$ cat config.mk
export PLATFORM = ihp-sg13g2
export DESIGN_NAME = fast_ring_fetch_flat
export DESIGN_NICKNAME = d
export VERILOG_FILES = /design/src/rtl/fast_ring_fetch_if.sv /design/src/rtl/fast_ring_fetch.sv /design/src/flat_wrapper.sv
export SDC_FILE = /design/constraint.sdc
export NUM_CORES = 1
export LEC_CHECK = 0
export BUFFER_PORTS_ARGS = -buffer_cell sg13g2_buf_4
export CORE_UTILIZATION = 58
export DETAILED_ROUTE_END_ITERATION = 12
export PLACE_DENSITY = 0.95
export RECOVER_POWER = 100
export SLEW_MARGIN = 20
export SYNTH_ARGS = -nofsm -noshare
export SYNTH_HDL_FRONTEND = slang
export SYNTH_SLANG_ARGS = --single-unit
$ cat constraint.sdc
create_clock -name ramclk -period 6.1 [get_ports ramclk]
set_input_delay 0.915 -clock ramclk [delete_from_list [all_inputs] [get_ports ramclk]]
set_output_delay 0.915 -clock ramclk [all_outputs]
set_load 0.01 [all_outputs]
$ cat src/rtl/fast_ring_fetch_if.sv
// fast_ring_fetch_if: sram_image read/write port bundle.
//   x_addr  signed AW   pixel x address
//   y_addr  signed BW   pixel y address
//   ren     1           read enable
//   wen     1           write enable
//   rdat    PIXEL_DEPTH read data, valid one cycle after ren
// master = address/enable driver (fetch sequencer), slave = memory.
interface fast_ring_fetch_if #(
    parameter int AW = 4,
    parameter int BW = 4,
    parameter int PIXEL_DEPTH = 8
);
    logic signed [AW-1:0] x_addr;
    logic signed [BW-1:0] y_addr;
    logic ren;
    logic wen;
    logic [PIXEL_DEPTH-1:0] rdat;
    modport master (output x_addr, y_addr, ren, wen, input rdat);
    modport slave (input x_addr, y_addr, ren, wen, output rdat);
endinterface

$ cat src/rtl/fast_ring_fetch.sv
// fast_ring_fetch: reads a centre pixel plus its 16-pixel radius-3 ring from sram_image
// and packs them into one result word for the FAST corner scorer.
//   ramclk, rst              clock, asynchronous active-high reset
//   start_valid/start_ready  centre coordinate handshake (cx, cy unsigned)
//   out_valid/out_ready      result handshake (centre_px, ring slot i at [i*PD +: PD])
//   busy                     sequencer not idle
//   sram                     sram_image port (master side), wen tied low
// Optional build macro FAST_FETCH_OOB_GATE_EN: suppress ren for out-of-image slots.
module fast_ring_fetch #(
    parameter int PIXEL_DEPTH = 8,
    parameter int X_MAX = 5,
    parameter int Y_MAX = 5,
    localparam int AW = $clog2(X_MAX) + 1,
    localparam int BW = $clog2(Y_MAX) + 1
) (
    input  logic ramclk,
    input  logic rst,
    input  logic start_valid,
    output logic start_ready,
    input  logic [AW-1:0] cx,
    input  logic [BW-1:0] cy,
    output logic out_valid,
    input  logic out_ready,
    output logic [PIXEL_DEPTH-1:0] centre_px,
    output logic [16*PIXEL_DEPTH-1:0] ring,
    output logic busy,
    fast_ring_fetch_if.master sram
);
    // Offsets for idx 16 down to idx 0 (3-bit two's complement); idx 0 is the centre.
    localparam logic [16:0][2:0] DX = {3'd7, 3'd6, 3'd5, 3'd5, 3'd5, 3'd6, 3'd7, 3'd0, 3'd1,
                                       3'd2, 3'd3, 3'd3, 3'd3, 3'd2, 3'd1, 3'd0, 3'd0};
    localparam logic [16:0][2:0] DY = {3'd5, 3'd6, 3'd7, 3'd0, 3'd1, 3'd2, 3'd3, 3'd3, 3'd3,
                                       3'd2, 3'd1, 3'd0, 3'd7, 3'd6, 3'd5, 3'd5, 3'd0};
    typedef enum logic [1:0] {IDLE, ISSUE, DRAIN, DONE} state_t;
    state_t state, state_n;
    logic [4:0] idx, cap_idx;
    logic [AW-1:0] cx_q;
    logic [BW-1:0] cy_q;
    logic [AW:0] xw;
    logic [BW:0] yw;
    logic oob, cap_v, cap_oob;
    logic [15:0][PIXEL_DEPTH-1:0] ring_q;
    logic [PIXEL_DEPTH-1:0] cap_dat;

    // One extra bit so cx+dx never wraps; the top bit is the sign.
    assign xw = {1'b0, cx_q} + {{(AW-2){DX[idx][2]}}, DX[idx]};
    assign yw = {1'b0, cy_q} + {{(BW-2){DY[idx][2]}}, DY[idx]};
    assign oob = xw[AW] || xw[AW-1:0] > AW'(X_MAX - 1) || yw[BW] || yw[BW-1:0] > BW'(Y_MAX - 1);
    assign sram.x_addr = state == ISSUE ? xw[AW-1:0] : '0;
    assign sram.y_addr = state == ISSUE ? yw[BW-1:0] : '0;
    assign sram.wen = 1'b0;
`ifdef FAST_FETCH_OOB_GATE_EN
    assign sram.ren = state == ISSUE && !oob;
`else
    assign sram.ren = state == ISSUE;
`endif
    assign start_ready = state == IDLE;
    assign out_valid = state == DONE;
    assign busy = state != IDLE;
    assign ring = ring_q;
    // Zeroing keys off the pipelined flag, never off whatever the memory does with the address.
    assign cap_dat = cap_oob ? '0 : sram.rdat;

    always_comb begin
        state_n = state == IDLE && start_valid ? ISSUE :
                  state == ISSUE && idx == 5'd16 ? DRAIN :
                  state == DRAIN ? DONE :
                  state == DONE && out_ready ? IDLE : state;
    end

    always_ff @(posedge ramclk or posedge rst) begin
        if (rst) begin
            state <= IDLE;
            idx <= '0;
            cx_q <= '0;
            cy_q <= '0;
            cap_v <= 1'b0;
            cap_oob <= 1'b0;
            cap_idx <= '0;
            centre_px <= '0;
            ring_q <= '0;
        end else begin
            state <= state_n;
            if (state == IDLE && start_valid) begin
                cx_q <= cx;
                cy_q <= cy;
            end
            if (state == ISSUE) idx <= idx == 5'd16 ? 5'd0 : idx + 5'd1;
            cap_v <= state == ISSUE;
            cap_oob <= oob;
            cap_idx <= idx;
            if (cap_v && cap_idx == 5'd0) centre_px <= cap_dat;
            if (cap_v && cap_idx != 5'd0) ring_q[4'(cap_idx - 5'd1)] <= cap_dat;
        end
    end
endmodule
$ cat src/flat_wrapper.sv
// flat-port wrapper written by rule: the top's interface ports become plain ports
module fast_ring_fetch_flat 
#(
    parameter int PIXEL_DEPTH = 8,
    parameter int X_MAX = 5,
    parameter int Y_MAX = 5,
    localparam int AW = $clog2(X_MAX) + 1,
    localparam int BW = $clog2(Y_MAX) + 1
)
  (ramclk, rst, start_valid, start_ready, cx, cy, out_valid, out_ready, centre_px, ring, busy, sram_x_addr, sram_y_addr, sram_ren, sram_wen, sram_rdat);
  fast_ring_fetch_if #(.PIXEL_DEPTH(PIXEL_DEPTH)) sram_i ();
  input  logic ramclk;
  input  logic rst;
  input  logic start_valid;
  output logic start_ready;
  input  logic [AW-1:0] cx;
  input  logic [BW-1:0] cy;
  output logic out_valid;
  input  logic out_ready;
  output logic [PIXEL_DEPTH-1:0] centre_px;
  output logic [16*PIXEL_DEPTH-1:0] ring;
  output logic busy;
  output wire logic [$bits(sram_i.x_addr)-1:0] sram_x_addr;
  output wire logic [$bits(sram_i.y_addr)-1:0] sram_y_addr;
  output wire logic [$bits(sram_i.ren)-1:0] sram_ren;
  output wire logic [$bits(sram_i.wen)-1:0] sram_wen;
  input wire logic [$bits(sram_i.rdat)-1:0] sram_rdat;
  assign sram_x_addr = sram_i.x_addr;
  assign sram_y_addr = sram_i.y_addr;
  assign sram_ren = sram_i.ren;
  assign sram_wen = sram_i.wen;
  assign sram_i.rdat = sram_rdat;
  fast_ring_fetch #(.PIXEL_DEPTH(PIXEL_DEPTH), .X_MAX(X_MAX), .Y_MAX(Y_MAX)) u_core (.ramclk(ramclk), .rst(rst), .start_valid(start_valid), .start_ready(start_ready), .cx(cx), .cy(cy), .out_valid(out_valid), .out_ready(out_ready), .centre_px(centre_px), .ring(ring), .busy(busy), .sram(sram_i));
endmodule
$ cat ihp-sg13g2_excerpts/config.mk
# Some lines of ihp-sg13g2/config.mk
# A value set with ?= is a default, which the design's own settings replace.
export DONT_USE_CELLS += \
sg13g2_lgcp_1 \
sg13g2_sighold \
sg13g2_slgcp_1 \
sg13g2_dfrbp_2
export IO_PLACER_V ?= Metal2
export IO_PLACER_H ?= Metal3
export MIN_ROUTING_LAYER    ?= Metal2
export MAX_ROUTING_LAYER    ?= Metal5
$ cat ihp-sg13g2_excerpts/tech.lef
# Some lines of ihp-sg13g2/lef/sg13g2_tech.lef
LAYER Metal1
  TYPE ROUTING ;
  DIRECTION HORIZONTAL ;
  PITCH 0.42 ;
  WIDTH 0.16 ;
END Metal1
LAYER Metal2
  TYPE ROUTING ;
  DIRECTION VERTICAL ;
  PITCH 0.48 ;
  WIDTH 0.20 ;
END Metal2
LAYER Metal3
  TYPE ROUTING ;
  DIRECTION HORIZONTAL ;
  PITCH 0.42 ;
  WIDTH 0.20 ;
END Metal3
LAYER Metal4
  TYPE ROUTING ;
  DIRECTION VERTICAL ;
  PITCH 0.48 ;
  WIDTH 0.20 ;
END Metal4
LAYER Metal5
  TYPE ROUTING ;
  DIRECTION HORIZONTAL ;
  PITCH 0.42 ;
  WIDTH 0.20 ;
END Metal5
# Some lines of ihp-sg13g2/lef/sg13g2_stdcell.lef
SITE CoreSite
  CLASS CORE ;
  SIZE 0.48 BY 3.78 ;
END CoreSite
$ cat ihp-sg13g2_excerpts/setRC.tcl
# Some lines of ihp-sg13g2/setRC.tcl
# Resistance in kohm and capacitance in pF, per um of wire. Final timing uses extracted values instead.
set_layer_rc -layer Metal2 -resistance 2.53519E-03 -capacitance 1.69121E-04
set_layer_rc -layer Metal3 -resistance 1.54329E-03 -capacitance 1.82832E-04
set_layer_rc -layer Metal4 -resistance 6.31424E-04 -capacitance 1.66454E-04
set_layer_rc -layer Metal5 -resistance 6.84051E-04 -capacitance 8.57431E-05
set_wire_rc -signal -resistance 2.07259E-03 -capacitance 1.73072E-04
set_wire_rc -clock -resistance 2.48603E-03 -capacitance 1.44812E-04
$ cat ihp-sg13g2_excerpts/cells.lib
/* An excerpt, not the whole library; the values are those that the flow read. Cells: for some kinds
   of gate, the type with the most instances after synthesis (run 1). It also covers part of the
   worst setup path after layout (run 1). Some of that path's arcs have their delay table, with only
   the index points near the path's slews and loads. Of an arc's conditions, only those that set its
   delay on the path are kept. The other tables are samples, cut to their first index points. Other
   cells, attributes and tables are omitted. */
/* ihp-sg13g2/lib/sg13g2_stdcell_typ_1p20V_25C.lib */
library (sg13g2_stdcell_typ_1p20V_25C) {
  delay_model : table_lookup;
  capacitive_load_unit (1,pf);
  leakage_power_unit : "1pW";
  time_unit : "1ns";
  voltage_unit : "1V";
  input_threshold_pct_fall : 50;
  input_threshold_pct_rise : 50;
  nom_temperature : 25;
  nom_voltage : 1.2;
  output_threshold_pct_fall : 50;
  output_threshold_pct_rise : 50;
  slew_lower_threshold_pct_fall : 20;
  slew_lower_threshold_pct_rise : 20;
  slew_upper_threshold_pct_fall : 80;
  slew_upper_threshold_pct_rise : 80;
  operating_conditions (sg13g2_stdcell_typ_1p20V_25C) {
    process : 1;
    temperature : 25;
    voltage : 1.2;
  }
  lu_table_template (TIMING_DELAY_7x7ds1) {
    variable_1 : input_net_transition;
    variable_2 : total_output_net_capacitance;
  }
  power_lut_template (passive_POWER_7x1ds1) {
    variable_1 : input_transition_time;
  }
  cell (sg13g2_a21oi_1) {
    area : 9.072;
    pin (Y) {
      direction : "output";
      function : "!((A1*A2)+B1)";
      timing () {
        related_pin : "A1";
        timing_sense : negative_unate;
        timing_type : combinational;
        cell_rise (TIMING_DELAY_7x7ds1) {
          index_1 ("0.0186, 0.0966");
          index_2 ("0.001, 0.0234, 0.039");
          values ( \
            "0.0469102, 0.178703, 0.268736", \
            "0.0726478, 0.211162, 0.301619" \
          );
        }
      }
    }
    pin (A1) {
      direction : "input";
      capacitance : 0.00301392;
      rise_capacitance : 0.00298592;
      fall_capacitance : 0.00304192;
    }
    pin (A2) {
      direction : "input";
      capacitance : 0.00304949;
      rise_capacitance : 0.00309582;
      fall_capacitance : 0.00300316;
    }
    pin (B1) {
      direction : "input";
      capacitance : 0.00287829;
      rise_capacitance : 0.0029488;
      fall_capacitance : 0.00280779;
    }
  }
  cell (sg13g2_buf_1) {
    area : 7.2576;
    cell_leakage_power : 110.317;
    pin (X) {
      direction : "output";
      function : "A";
    }
    pin (A) {
      direction : "input";
      capacitance : 0.00226339;
      rise_capacitance : 0.00229273;
      fall_capacitance : 0.00223405;
    }
  }
  cell (sg13g2_dfrbpq_1) {
    area : 48.9888;
    cell_leakage_power : 510.516;
    pin (Q) {
      direction : "output";
      function : "IQ";
      timing () {
        related_pin : "CLK";
        timing_sense : non_unate;
        timing_type : rising_edge;
        cell_fall (TIMING_DELAY_7x7ds1) {
          index_1 ("0.0186, 0.0966, 0.174");
          index_2 ("0.0234, 0.039, 0.0648");
          values ( \
            "0.209118, 0.243731, 0.300859", \
            "0.246853, 0.281603, 0.338701", \
            "0.272107, 0.306819, 0.363899" \
          );
        }
      }
    }
    pin (CLK) {
      direction : "input";
      capacitance : 0.00276968;
      rise_capacitance : 0.00296935;
      fall_capacitance : 0.00253673;
      internal_power () {
        rise_power (passive_POWER_7x1ds1) {
          index_1 ("0.0186, 0.0966, 0.174");
          values ( \
            "0.0110468, 0.0106605, 0.0106869" \
          );
        }
      }
    }
    pin (D) {
      direction : "input";
      capacitance : 0.00141962;
      rise_capacitance : 0.00140953;
      fall_capacitance : 0.00142972;
    }
    pin (RESET_B) {
      direction : "input";
      capacitance : 0.00508666;
      rise_capacitance : 0.00509659;
      fall_capacitance : 0.00507838;
    }
    ff (IQ,IQN) {
      clear : "RESET_B'";
      clocked_on : "CLK";
      next_state : "D";
    }
  }
  cell (sg13g2_mux2_1) {
    area : 18.144;
    cell_leakage_power : 246.339;
    pin (X) {
      direction : "output";
      function : "(!S*A0)+(S*A1)";
      timing () {
        related_pin : "S";
        timing_sense : negative_unate;
        timing_type : combinational;
        when : "(A0 * !A1)";
        cell_fall (TIMING_DELAY_7x7ds1) {
          index_1 ("0.174, 0.3294, 0.6408");
          index_2 ("0.001, 0.0234, 0.039");
          values ( \
            "0.193266, 0.259153, 0.295551", \
            "0.223782, 0.289763, 0.326061", \
            "0.268417, 0.334422, 0.370815" \
          );
        }
      }
    }
    pin (A0) {
      direction : "input";
      capacitance : 0.00278055;
      rise_capacitance : 0.00282301;
      fall_capacitance : 0.00273808;
    }
    pin (A1) {
      direction : "input";
      capacitance : 0.00288461;
      rise_capacitance : 0.0029269;
      fall_capacitance : 0.00284232;
    }
    pin (S) {
      direction : "input";
      capacitance : 0.00505031;
      rise_capacitance : 0.00509659;
      fall_capacitance : 0.00500403;
    }
  }
  cell (sg13g2_nor2_1) {
    area : 7.2576;
    cell_leakage_power : 82.9235;
    pin (Y) {
      direction : "output";
      function : "!(A+B)";
    }
    pin (A) {
      direction : "input";
      capacitance : 0.00304068;
      rise_capacitance : 0.00301218;
      fall_capacitance : 0.00306918;
    }
    pin (B) {
      direction : "input";
      capacitance : 0.00291906;
      rise_capacitance : 0.00299277;
      fall_capacitance : 0.00284534;
    }
  }
  cell (sg13g2_o21ai_1) {
    area : 9.072;
    cell_leakage_power : 126.64;
    pin (Y) {
      direction : "output";
      function : "!((A1+A2)*B1)";
    }
    pin (A1) {
      direction : "input";
      capacitance : 0.00337155;
      rise_capacitance : 0.00346418;
      fall_capacitance : 0.00327892;
    }
    pin (A2) {
      direction : "input";
      capacitance : 0.0033406;
      rise_capacitance : 0.00352754;
      fall_capacitance : 0.00315366;
    }
    pin (B1) {
      direction : "input";
      capacitance : 0.00320963;
      rise_capacitance : 0.00329962;
      fall_capacitance : 0.00311964;
    }
  }
  cell (sg13g2_xnor2_1) {
    area : 14.5152;
    pin (Y) {
      direction : "output";
      function : "!(A^B)";
      timing () {
        related_pin : "B";
        timing_sense : positive_unate;
        timing_type : combinational;
        when : "A";
        cell_fall (TIMING_DELAY_7x7ds1) {
          index_1 ("0.0186, 0.0966");
          index_2 ("0.001, 0.0234, 0.039");
          values ( \
            "0.0719399, 0.16319, 0.226812", \
            "0.103958, 0.197621, 0.261463" \
          );
        }
      }
    }
    pin (A) {
      direction : "input";
      capacitance : 0.00562179;
      rise_capacitance : 0.00565498;
      fall_capacitance : 0.0055886;
    }
    pin (B) {
      direction : "input";
      capacitance : 0.00508831;
      rise_capacitance : 0.00510961;
      fall_capacitance : 0.00506701;
    }
  }
}
The excerpt's cells in the synthesized netlist (run 1) --
Instances and area:
- dfrbpq_1 | number 158, area of all instances 7740.2 um2
- mux2_1 | number 147, area of all instances 2667.2 um2
- buf_1 | number 43, area of all instances 312.1 um2
- nor2_1 | number 24, area of all instances 174.2 um2
- o21ai_1 | number 13, area of all instances 117.9 um2
- xnor2_1 | number 11, area of all instances 159.7 um2
- a21oi_1 | number 9, area of all instances 81.6 um2
- other types (28) | number 116, area of all instances 1260.9 um2
- all cells | number 521, area of all instances 12513.8 um2

Worst setup path after layout (run 1), arc by arc --
With extracted wires. A load is pins plus wire; the timer also models wire resistance, so a delay can differ from the table's value at that load.
Launch: path kind reg2out, launch clock arrival 0.3570 ns
Arcs:
- dfrbpq_1 | timing arc CLK -> Q, transitions rise -> fall, wire delay to the input 0.0000 ns, slew at the input 0.0237 ns, fanout 7, load 0.0264 pF, arc delay 0.2180 ns, arrival at the output 0.5750 ns
- buf_1 | timing arc A -> X, transitions fall -> fall, wire delay to the input 0.0005 ns, slew at the input 0.0868 ns, fanout 7, load 0.0294 pF, arc delay 0.1510 ns, arrival at the output 0.7265 ns
- buf_1 | timing arc A -> X, transitions fall -> fall, wire delay to the input 0.0005 ns, slew at the input 0.0973 ns, fanout 7, load 0.0312 pF, arc delay 0.1595 ns, arrival at the output 0.8865 ns
- or4_1 | timing arc D -> X, transitions fall -> fall, wire delay to the input 0.0003 ns, slew at the input 0.1024 ns, fanout 3, load 0.0116 pF, arc delay 0.2095 ns, arrival at the output 1.0963 ns
- a21oi_1 | timing arc A1 -> Y, transitions fall -> rise, wire delay to the input 0.0001 ns, slew at the input 0.0684 ns, fanout 3, load 0.0157 pF, arc delay 0.1524 ns, arrival at the output 1.2488 ns
- nor2_2 | timing arc B -> Y, transitions rise -> fall, wire delay to the input 0.0001 ns, slew at the input 0.1591 ns, fanout 1, load 0.0040 pF, arc delay 0.0548 ns, arrival at the output 1.3037 ns
- nor2_1 | timing arc A -> Y, transitions fall -> rise, wire delay to the input 0.0000 ns, slew at the input 0.0375 ns, fanout 3, load 0.0213 pF, arc delay 0.1677 ns, arrival at the output 1.4714 ns
- mux2_1 | timing arc S -> X, transitions rise -> fall, wire delay to the input 0.0003 ns, slew at the input 0.1912 ns, fanout 1, load 0.0059 pF, arc delay 0.2109 ns, arrival at the output 1.6826 ns
- xnor2_1 | timing arc B -> Y, transitions fall -> fall, wire delay to the input 0.0000 ns, slew at the input 0.0426 ns, fanout 2, load 0.0105 pF, arc delay 0.1206 ns, arrival at the output 1.8033 ns
- nor2_1 | timing arc B -> Y, transitions fall -> rise, wire delay to the input 0.0001 ns, slew at the input 0.0824 ns, fanout 1, load 0.0035 pF, arc delay 0.0700 ns, arrival at the output 1.8734 ns
- dlygate4sd2_1 | timing arc A -> X, transitions rise -> rise, wire delay to the input 0.0000 ns, slew at the input 0.0700 ns, fanout 1, load 0.0125 pF, arc delay 0.2258 ns, arrival at the output 2.0992 ns
At the end point: arrival time 2.0994 ns, required time 5.1850 ns, setup slack 3.0856 ns

==> results.txt, run 1 <==
Outcome: finished with violations
Failing checks: fanout limit
Setup Buffers After CTS: 0
Final slew viol count: 0
Slowest stage delay, CP: 230 ps
H-tree depth: 5
Synth Cell Area: 12,500 um2
Max-fanout violation count: 1
Vias per cell: 6.67
Post-CTS resize count: 0
Hold WC Path Type: reg2reg
Worst Path Buf+Inv: 3
Max cap viols: 0
Post-Syn Area per Cell: 24.0 um2
Layout cell share with drive strength beyond 1: 8.82%
Fin Setup TNS: 0 ps
Post-synthesis sequential area ratio: 61.9%
Row count: 38
Power Total: 4.72 mW
N_diodes: 0
FF+latch count, synth: 158
Rel. slew slack: 67.3%
Synth Net Count: 541
Startpoint types: flip-flop
Fmax: 0.332 GHz
Final antenna-violating net count: 0
Clk root buf: buf_8
Core ar.: 21,000 um2
Global-route wire length before repair: 41,800 um
Residual DRC: 0
Mapped Cells: 521
Hpwl dp: 20,300 um
Vias: 4,919
Area leader, netlist: dfrbpq_1
Synth top area share: 61.9%
Hold-fix buffers, CTS: 0
Drt wl/cell: 37.3 um
Maximum clock path buffer count: 3
DIE AREA: 33,100 um2
Initial antenna violation count: 0
Final setup violation count: 0
CP arrival: 2100 ps
Total grt overflow: 0
Final #Nets: 757
Port bufs: 167
YS warnings: 1
Starting density of the core: 59.5%
Most common cell after layout, fill and taps aside: dfrbpq_1
I/O pins: 169
First-pass DRT Iterations: 5
Routability congestion estimate: 0.567
Worst path required time: 5180 ps
Crit end category: output port
Pin count of the biggest net entering global routing: 17
Fin crit period: 3010 ps
CTS sink cnt: 158
Synth area leaders: dfrbpq_1 62%, mux2_1 21%, buf_1 2.5%, nor2_1 1.4%, xnor2_1 1.3%
CP delay by family, top: buffers and inverters
Cts bufs inserted: 49
DRT iter0 DRCs: 264
Die height: 182 um
Tap Cells: 0
Vias in the first global route: 5,140
LEAKAGE: 468 nW
CP Class: reg2out
Die width: 182 um
Synth cell types: 35
GRT Resource Usage Total: 11.2%
Critical path's slowest cell: dlygate4sd2_1
Clock transition at path regs: 30 ps
RSZ-0062 raised after global routing: no
Period Utilization, post-route: 49.4%
Power Density: 300 nW/um2
Synthesis-to-finish area growth: 25.7%
VDD IR max: 0.00299 V
TritonCTS clock tree: built
Fin. Hold Viols: 0
Worst-Skew Late Latency: 370 ps
Final wirelength: 27,500 um
CP Max Fanout: 7
Worst Tran Pin Value: 821 ps
Setup Skew: 11.7 ps
Commonest cells after routing, fill and taps aside: 158 x dfrbpq_1, 147 x mux2_1, 121 x buf_1
Crit-path cells: buf_1, buf_1, or4_1, a21oi_1, nor2_2, nor2_1, mux2_1, xnor2_1, nor2_1, dlygate4sd2_1
[cell families (layout without fill, tap and decap cells)]
kind of cell,Yosys count,in the layout,share of synthesized area [%]
flip-flops,158,158,61.9
multiplexers,147,147,21.3
AND/OR/NAND/NOR,108,108,7.86
buffers and inverters,63,279,4.89
AO/OA/AOI/OAI,32,32,2.64
XOR/XNOR,12,12,1.39
other,1,1,0.0580
[cell usage after synthesis, drive strengths merged]
cell    number
dfrbpq     158
and3         5
xnor2       11
nand4        3
inv         11
a22oi        3
nor3        11
a21o         2
a21oi       11
nor4         1
o21ai       13
and2         7
nand3        6
or2          4
mux2       147
tielo        1
nand3b       3
buf         52
a221oi       3
or4          2
nand2b      12
nor2b       15
nand2       12
xor2         1
nor2        27
[path summary, 6_finish.rpt]
path	start	to	slack (ps)	depth (start not counted)
min reg2reg	u_core.idx[3]	u_core.cap_idx[3]	270	0
min in group asynchronous	rst	u_core.centre_px[5]	950	2
max reg2reg	u_core.idx[3]	u_core.cap_oob	4370	9
min	u_core.idx[3]	u_core.cap_idx[3]	270	0
max	u_core.idx[3]	sram_y_addr[3]	3090	10
max in group asynchronous	rst	u_core.ring[1]	4000	7
[cell type report]
class                   count  area, um2
repair buffers            217       2270
fillers                   765       5300
clock inverters             2       10.9
inverters                  11       59.9
clock buffers              49       1500
flip-flops and latches    158       7740
tie cells                   1       7.26
multi-input cells         299       4140
[registers in the layout (all words and copies together), names as in the netlist]
signal	cells
u_core.cap_idx	5
u_core.cap_oob	1
u_core.cap_v	1
u_core.centre_px	8
u_core.cx_q	4
u_core.cy_q	4
u_core.idx	5
u_core.ring	128
u_core.state	2
[worst register-to-register path, stage delays in order, from the launching register on]
cell      delay (ps)
dfrbpq_1         220
buf_1            150
buf_1            160
or4_1            210
a21oi_1          150
nor2_2            50
nor2_1           170
mux2_1           210
xnor2_1          120
nand4_1          150
[routing by layer]
| layer | vias to the layer above | part of all wire (%) | track usage, % | wire length, um |
|---|---|---|---|---|
| Metal5 | - | 0 | 0 | 0 |
| Metal4 | 0 | 3.0 | 0.299 | 819 |
| Metal3 | 135 | 42 | 16.7 | 11500 |
| Metal2 | 2436 | 55 | 29.5 | 15100 |
| Metal1 | 2348 | - | - | - |
[power by group]
group          switching (mW)  internal [mW]
combinational           0.636          0.726
sequential              0.206           2.02
clock                   0.355          0.778
total                    1.20           3.52
[stage by stage]
stage	hold slack (ps)	utilization [%]	setup WS, ps	cell area, um2	cells
detailed placement	262	70.1	3630	14700	686
global route	273	74.8	2920	15700	737
finish	270	74.8	3090	15700	737
global placement	247	70.1	3760	14700	686
floorplan	212	-	2290	12500	521
CTS	261	77.3	3250	16300	737
Note: power is estimated with default switching activity, not from simulation.
==> run 2, diff against run 1 <==
CORE_UTILIZATION = 49   (was 58)
PLACE_DENSITY = 0.86   (was 0.95)
clock period = 2.65 ns   (was 6.1 ns; I/O delays follow)
==> run 2 against run 1 <==
Against the previous run: the run still ends with fanout limit unresolved; critical path depth unchanged; global-route usage fell by 1.7 points; worst setup slack worse by 2800 ps; clock-buffer cell count is the same; sequential power is 130% higher; first-iteration DRC count is 25% higher; clock skew is 4.7 ps higher; wire length shrank 2.5%; non-clock buffer count up 2; combinational power grew 130%; largest cell class unchanged.
==> results.txt, run 2 (same netlist as run 1, synthesis figures left out) <==
Worst Tran Pin Value: 826 ps
Final wirelength: 26,800 um
Fillers: 1,128
Global-route wire length before repair: 40,900 um
Power Density: 684 nW/um2
Fin. Hold Viols: 0
I/O pins: 169
CP arrival: 1990 ps
Port bufs: 167
Multi-input gate area: 4130 um2
Cell internal pwr: 8.14 mW
Max reg flops: 128
TritonCTS clock tree: built
RSZ-0062 raised after global routing: no
Outcome: finished with violations
Startpoint types: flip-flop
Worst R2R Setup Slack: 930 ps
Failing checks: fanout limit
Commonest cells after routing, fill and taps aside: 158 x dfrbpq_1, 147 x mux2_1, 116 x buf_1
Hold WC Path Type: reg2reg
Maximum clock path buffer count: 3
Storage cell area: 7740 um2
DRT iter0 DRCs: 329
Final setup violation count: 0
Setup WS pre-CTS: 757 ps
Max cap viols: 0
Total grt overflow: 0
FF-to-FF Start: u_core.idx[2]
Fin Setup TNS: 0 ps
Vias: 4,682
Setup Skew: 16.4 ps
Worst R2R End: u_core.cap_oob
Final antenna-violating net count: 0
Most common cell after layout, fill and taps aside: dfrbpq_1
Synthesis-to-finish area growth: 26.2%
Vias per cell: 6.34
Fin crit period: 2380 ps
Max-fanout violation count: 1
Clk root buf: buf_8
Setup Buffers After CTS: 0
Worst path required time: 2250 ps
Reg2reg path depth: 9
Pin count of the biggest net entering global routing: 17
Fmax: 0.420 GHz
Power Total: 10.8 mW
Post-route cell area: 15,800 um2
HP Start: u_core.idx[0]
CP Max Fanout: 7
Die width: 195 um
Post-CTS resize count: 0
Starting density of the core: 50.7%
Post-place instance area: 14,800 um2
Rel. slew slack: 67.1%
Routability congestion estimate: 0.562
Die height: 195 um
CTS sink cnt: 158
Setup WS post-layout: 267 ps
N_diodes: 0
Core ar.: 24,700 um2
Vias in the first global route: 5,131
Residual DRC: 0
Hpwl dp: 20,300 um
Tap Cells: 0
DIE AREA: 38,000 um2
Net switching power: 2.67 mW
LEAKAGE: 680 nW
Crit end category: output port
Hold path depth: 0
Drt wl/cell: 36.2 um
CP Class: reg2out
Period Utilization, post-route: 89.9%
Cts bufs inserted: 49
Initial antenna violation count: 0
Gate power share: 29.0%
WHS Endpoint: u_core.cap_idx[0]
Hold-fix buffers, CTS: 0
Final slew viol count: 0
VDD IR max: 0.0139 V
Final #Nets: 759
H-tree depth: 5
Clock Power Share: 23.9%
Sequential power share: 47.1%
First-pass DRT Iterations: 4
Clock transition at path regs: 30 ps
Worst-Skew Late Latency: 370 ps
GRT Resource Usage Total: 9.50%
Layout cell share with drive strength beyond 1: 10.1%
Row count: 41
Switching Share: 24.7%
run 2: cell types whose count changed in the layout (fill, tap and decap cells not counted):
| cell | delta |
|---|---|
| buf_1 | -5 |
| a21oi_2 | -1 |
| buf_4 | +11 |
| dlygate4sd2_1 | -4 |
| a21oi_1 | +1 |
run 2: power by group through the flow:
stage | sequential, mW | combinational [mW] | clock (mW)
2_1_floorplan | 5.12 | 1.88 | 0
3_3_place_gp | 5.16 | 3.42 | 0
3_5_place_dp | 5.18 | 3.50 | 0
4_1_cts | 5.17 | 3.53 | 2.59
5_1_grt | 5.18 | 3.41 | 2.71
6_report | 5.09 | 3.13 | 2.58
run 2: area by class of cell:
type / count / share of cell area (%)
inverters: 11 / 0.379
multi-input cells: 299 / 26.2
flip-flops and latches: 158 / 49.0
clock inverters: 2 / 0.0689
repair buffers: 219 / 14.8
clock buffers: 49 / 9.53
tie cells: 1 / 0.0460
run 2: critical path, stage by stage (launching register included):
cell	delay, ps
dfrbpq_1	220
buf_1	160
buf_1	180
nand2b_1	100
a21o_1	120
a21oi_1	120
o21ai_1	140
mux2_1	180
xnor2_1	100
nor2_1	50
dlygate4sd2_1	240
run 2: layer usage:
metal   wire, um  global-route usage (%)
Metal5        24                       0
Metal4       394                       0
Metal3     12600                    15.9
Metal2     13800                    22.9
run 2: through the flow:
stage,hold slack [ps],cells,utilization (%)
6_report,213,739,63.9
5_1_grt,211,739,63.9
4_1_cts,208,739,65.9
3_5_place_dp,199,688,59.8
3_3_place_gp,197,688,59.8
2_1_floorplan,212,521,-
run 2: worst max-delay path by stage:
stage | start | end | slack [ps] | cells past startpoint
2_1_floorplan | rst | u_core.cap_idx[0] | 670 | 1
3_3_place_gp | u_core.idx[3] | sram_y_addr[3] | 810 | 10
3_5_place_dp | u_core.idx[3] | sram_y_addr[3] | 760 | 10
4_1_cts | u_core.idx[3] | sram_y_addr[3] | 370 | 10
5_1_grt | u_core.idx[2] | sram_x_addr[3] | 140 | 10
6_report | u_core.idx[2] | sram_x_addr[3] | 270 | 10
==> run 3, diff against run 2 <==
CORE_ASPECT_RATIO = 1.75   (was unset)
==> run 3 against run 2 <==
Against the previous run: the flow still finishes with violations (fanout limit); utilization is 1.1 points lower; clock-buffer cell count unchanged; total power fell by 0.35%; largest power group unchanged; final cell count increased by 0.14%; worst setup slack lost 6.9 ps; non-clock buffer count is 1 higher; maximum frequency shrank 0.29%; first-iteration DRC count increased by 15%; clock skew is 11 ps lower; wire length about the same.
==> results.txt, run 3 (same netlist as run 1, synthesis figures left out) <==
Starting density of the core: 50.0%
Storage cell area: 7740 um2
H-tree depth: 5
Drt wl/cell: 36.2 um
Setup Buffers After CTS: 0
CP Class: reg2out
Fin. Hold Viols: 0
Most common cell after layout, fill and taps aside: dfrbpq_1
Row count: 55
Clk root buf: buf_8
Fin crit period: 2390 ps
Worst path required time: 2250 ps
Vias per cell: 6.37
First-pass DRT Iterations: 4
Crit end category: output port
Post-CTS resize count: 0
Final setup violation count: 0
Synthesis-to-finish area growth: 25.8%
Total grt overflow: 0
Setup WS post-layout: 260 ps
Period Utilization, post-route: 90.2%
Die height: 246 um
Core ar.: 25,000 um2
Layout cell share with drive strength beyond 1: 10.0%
Metal3 wire length: 11,900 um
CP arrival: 1990 ps
Vias: 4,714
Post-place instance area: 14,800 um2
Max cap viols: 0
Pin count of the biggest net entering global routing: 17
Max reg flops: 128
I/O pins: 169
Residual DRC: 0
DRT iter0 DRCs: 378
Post-route cell area: 15,700 um2
Clock transition at path regs: 30 ps
Routability congestion estimate: 0.580
Vias in the first global route: 5,045
Final wirelength: 26,800 um
Startpoint types: flip-flop
Hpwl dp: 20,300 um
Maximum clock path buffer count: 3
Port bufs: 167
Power Density: 684 nW/um2
Setup WS pre-CTS: 730 ps
DIE AREA: 38,400 um2
Commonest cells after routing, fill and taps aside: 158 x dfrbpq_1, 147 x mux2_1, 126 x buf_1
Failing checks: fanout limit
Global-route wire length before repair: 40,400 um
RSZ-0062 raised after global routing: no
Wire length on Metal2: 14,400 um
Multi-input gate area: 4140 um2
Initial antenna violation count: 0
Worst R2R Setup Slack: 960 ps
Worst-Skew Late Latency: 370 ps
Setup Skew: 5.61 ps
GRT Resource Usage Total: 9.49%
Core Util, Final: 62.8%
Tap Cells: 0
Cts bufs inserted: 49
CTS sink cnt: 158
VDD IR max: 0.00831 V
Fillers: 1,130
Hold path depth: 3
Die width: 156 um
Fin Setup TNS: 0 ps
Final #Nets: 760
Outcome: finished with violations
Hold-fix buffers, CTS: 0
Rel. slew slack: 69.4%
Worst Tran Pin Value: 767 ps
Metal4 WL: 513 um
N_diodes: 0
TritonCTS clock tree: built
Reg2reg path depth: 9
Hold WC Path Type: in2reg
Max-fanout violation count: 1
LEAKAGE: 711 nW
Final antenna-violating net count: 0
Fmax: 0.418 GHz
CP Max Fanout: 8
Final slew viol count: 0
## run 3: cell count changes in the layout (fill, tap and decap cells not counted), sizes merged
cell	previous run	this run
buf	187	195
dlygate4sd1	0	1
dlygate4sd2	81	73
## run 3: worst paths after layout
check                         startpoint           endpoint
setup / recovery           u_core.idx[1]     sram_x_addr[3]
hold reg to reg            u_core.idx[1]  u_core.cap_idx[1]
hold / removal               start_valid    u_core.state[0]
setup reg to reg           u_core.idx[1]     u_core.cap_oob
min in group asynchronous            rst    u_core.ring[30]
max in group asynchronous            rst   u_core.ring[118]
## run 3: power breakdown
| group | switching [mW] | internal (mW) |
|---|---|---|
| Clock | 0.785 | 1.79 |
| Combinational | 1.45 | 1.67 |
| Sequential | 0.428 | 4.64 |
## run 3: area by class of cell
type                            instances  share of cell area (%)
Clock inverter                          2                  0.0692
Clock buffer                           49                    9.56
Inverter                               11                   0.380
Multi-Input combinational cell        299                    26.3
Tie cell                                1                  0.0461
Timing Repair Buffer                  220                    14.5
Sequential cell                       158                    49.2
## run 3: metal layers
layer | global-route usage [%] | vias to the layer above | share of wire (%)
Metal1 | - | 2344 | -
Metal2 | 23.9 | 2284 | 54
Metal3 | 14.9 | 86 | 44
Metal4 | 0.0459 | 0 | 1.9
Metal5 | 0 | - | 0
## run 3: worst max-delay path, cell delays in order (launching register included)
cell           delay [ps]
dfrbpq_1              240
buf_1                 170
buf_1                 160
nor2_1                 70
a21oi_1               100
a21oi_1               120
o21ai_1               190
mux2_1                210
xnor2_1               110
nor2_1                 60
dlygate4sd1_1         170
## run 3: metrics by stage
step	total power, mW	cells	hold slack (ps)
after CTS	11.3	740	203
after global routing	11.3	740	192
final	10.8	740	216
after global placement	8.55	689	255
after floorplan	7.00	521	212
after detailed placement	8.68	689	271
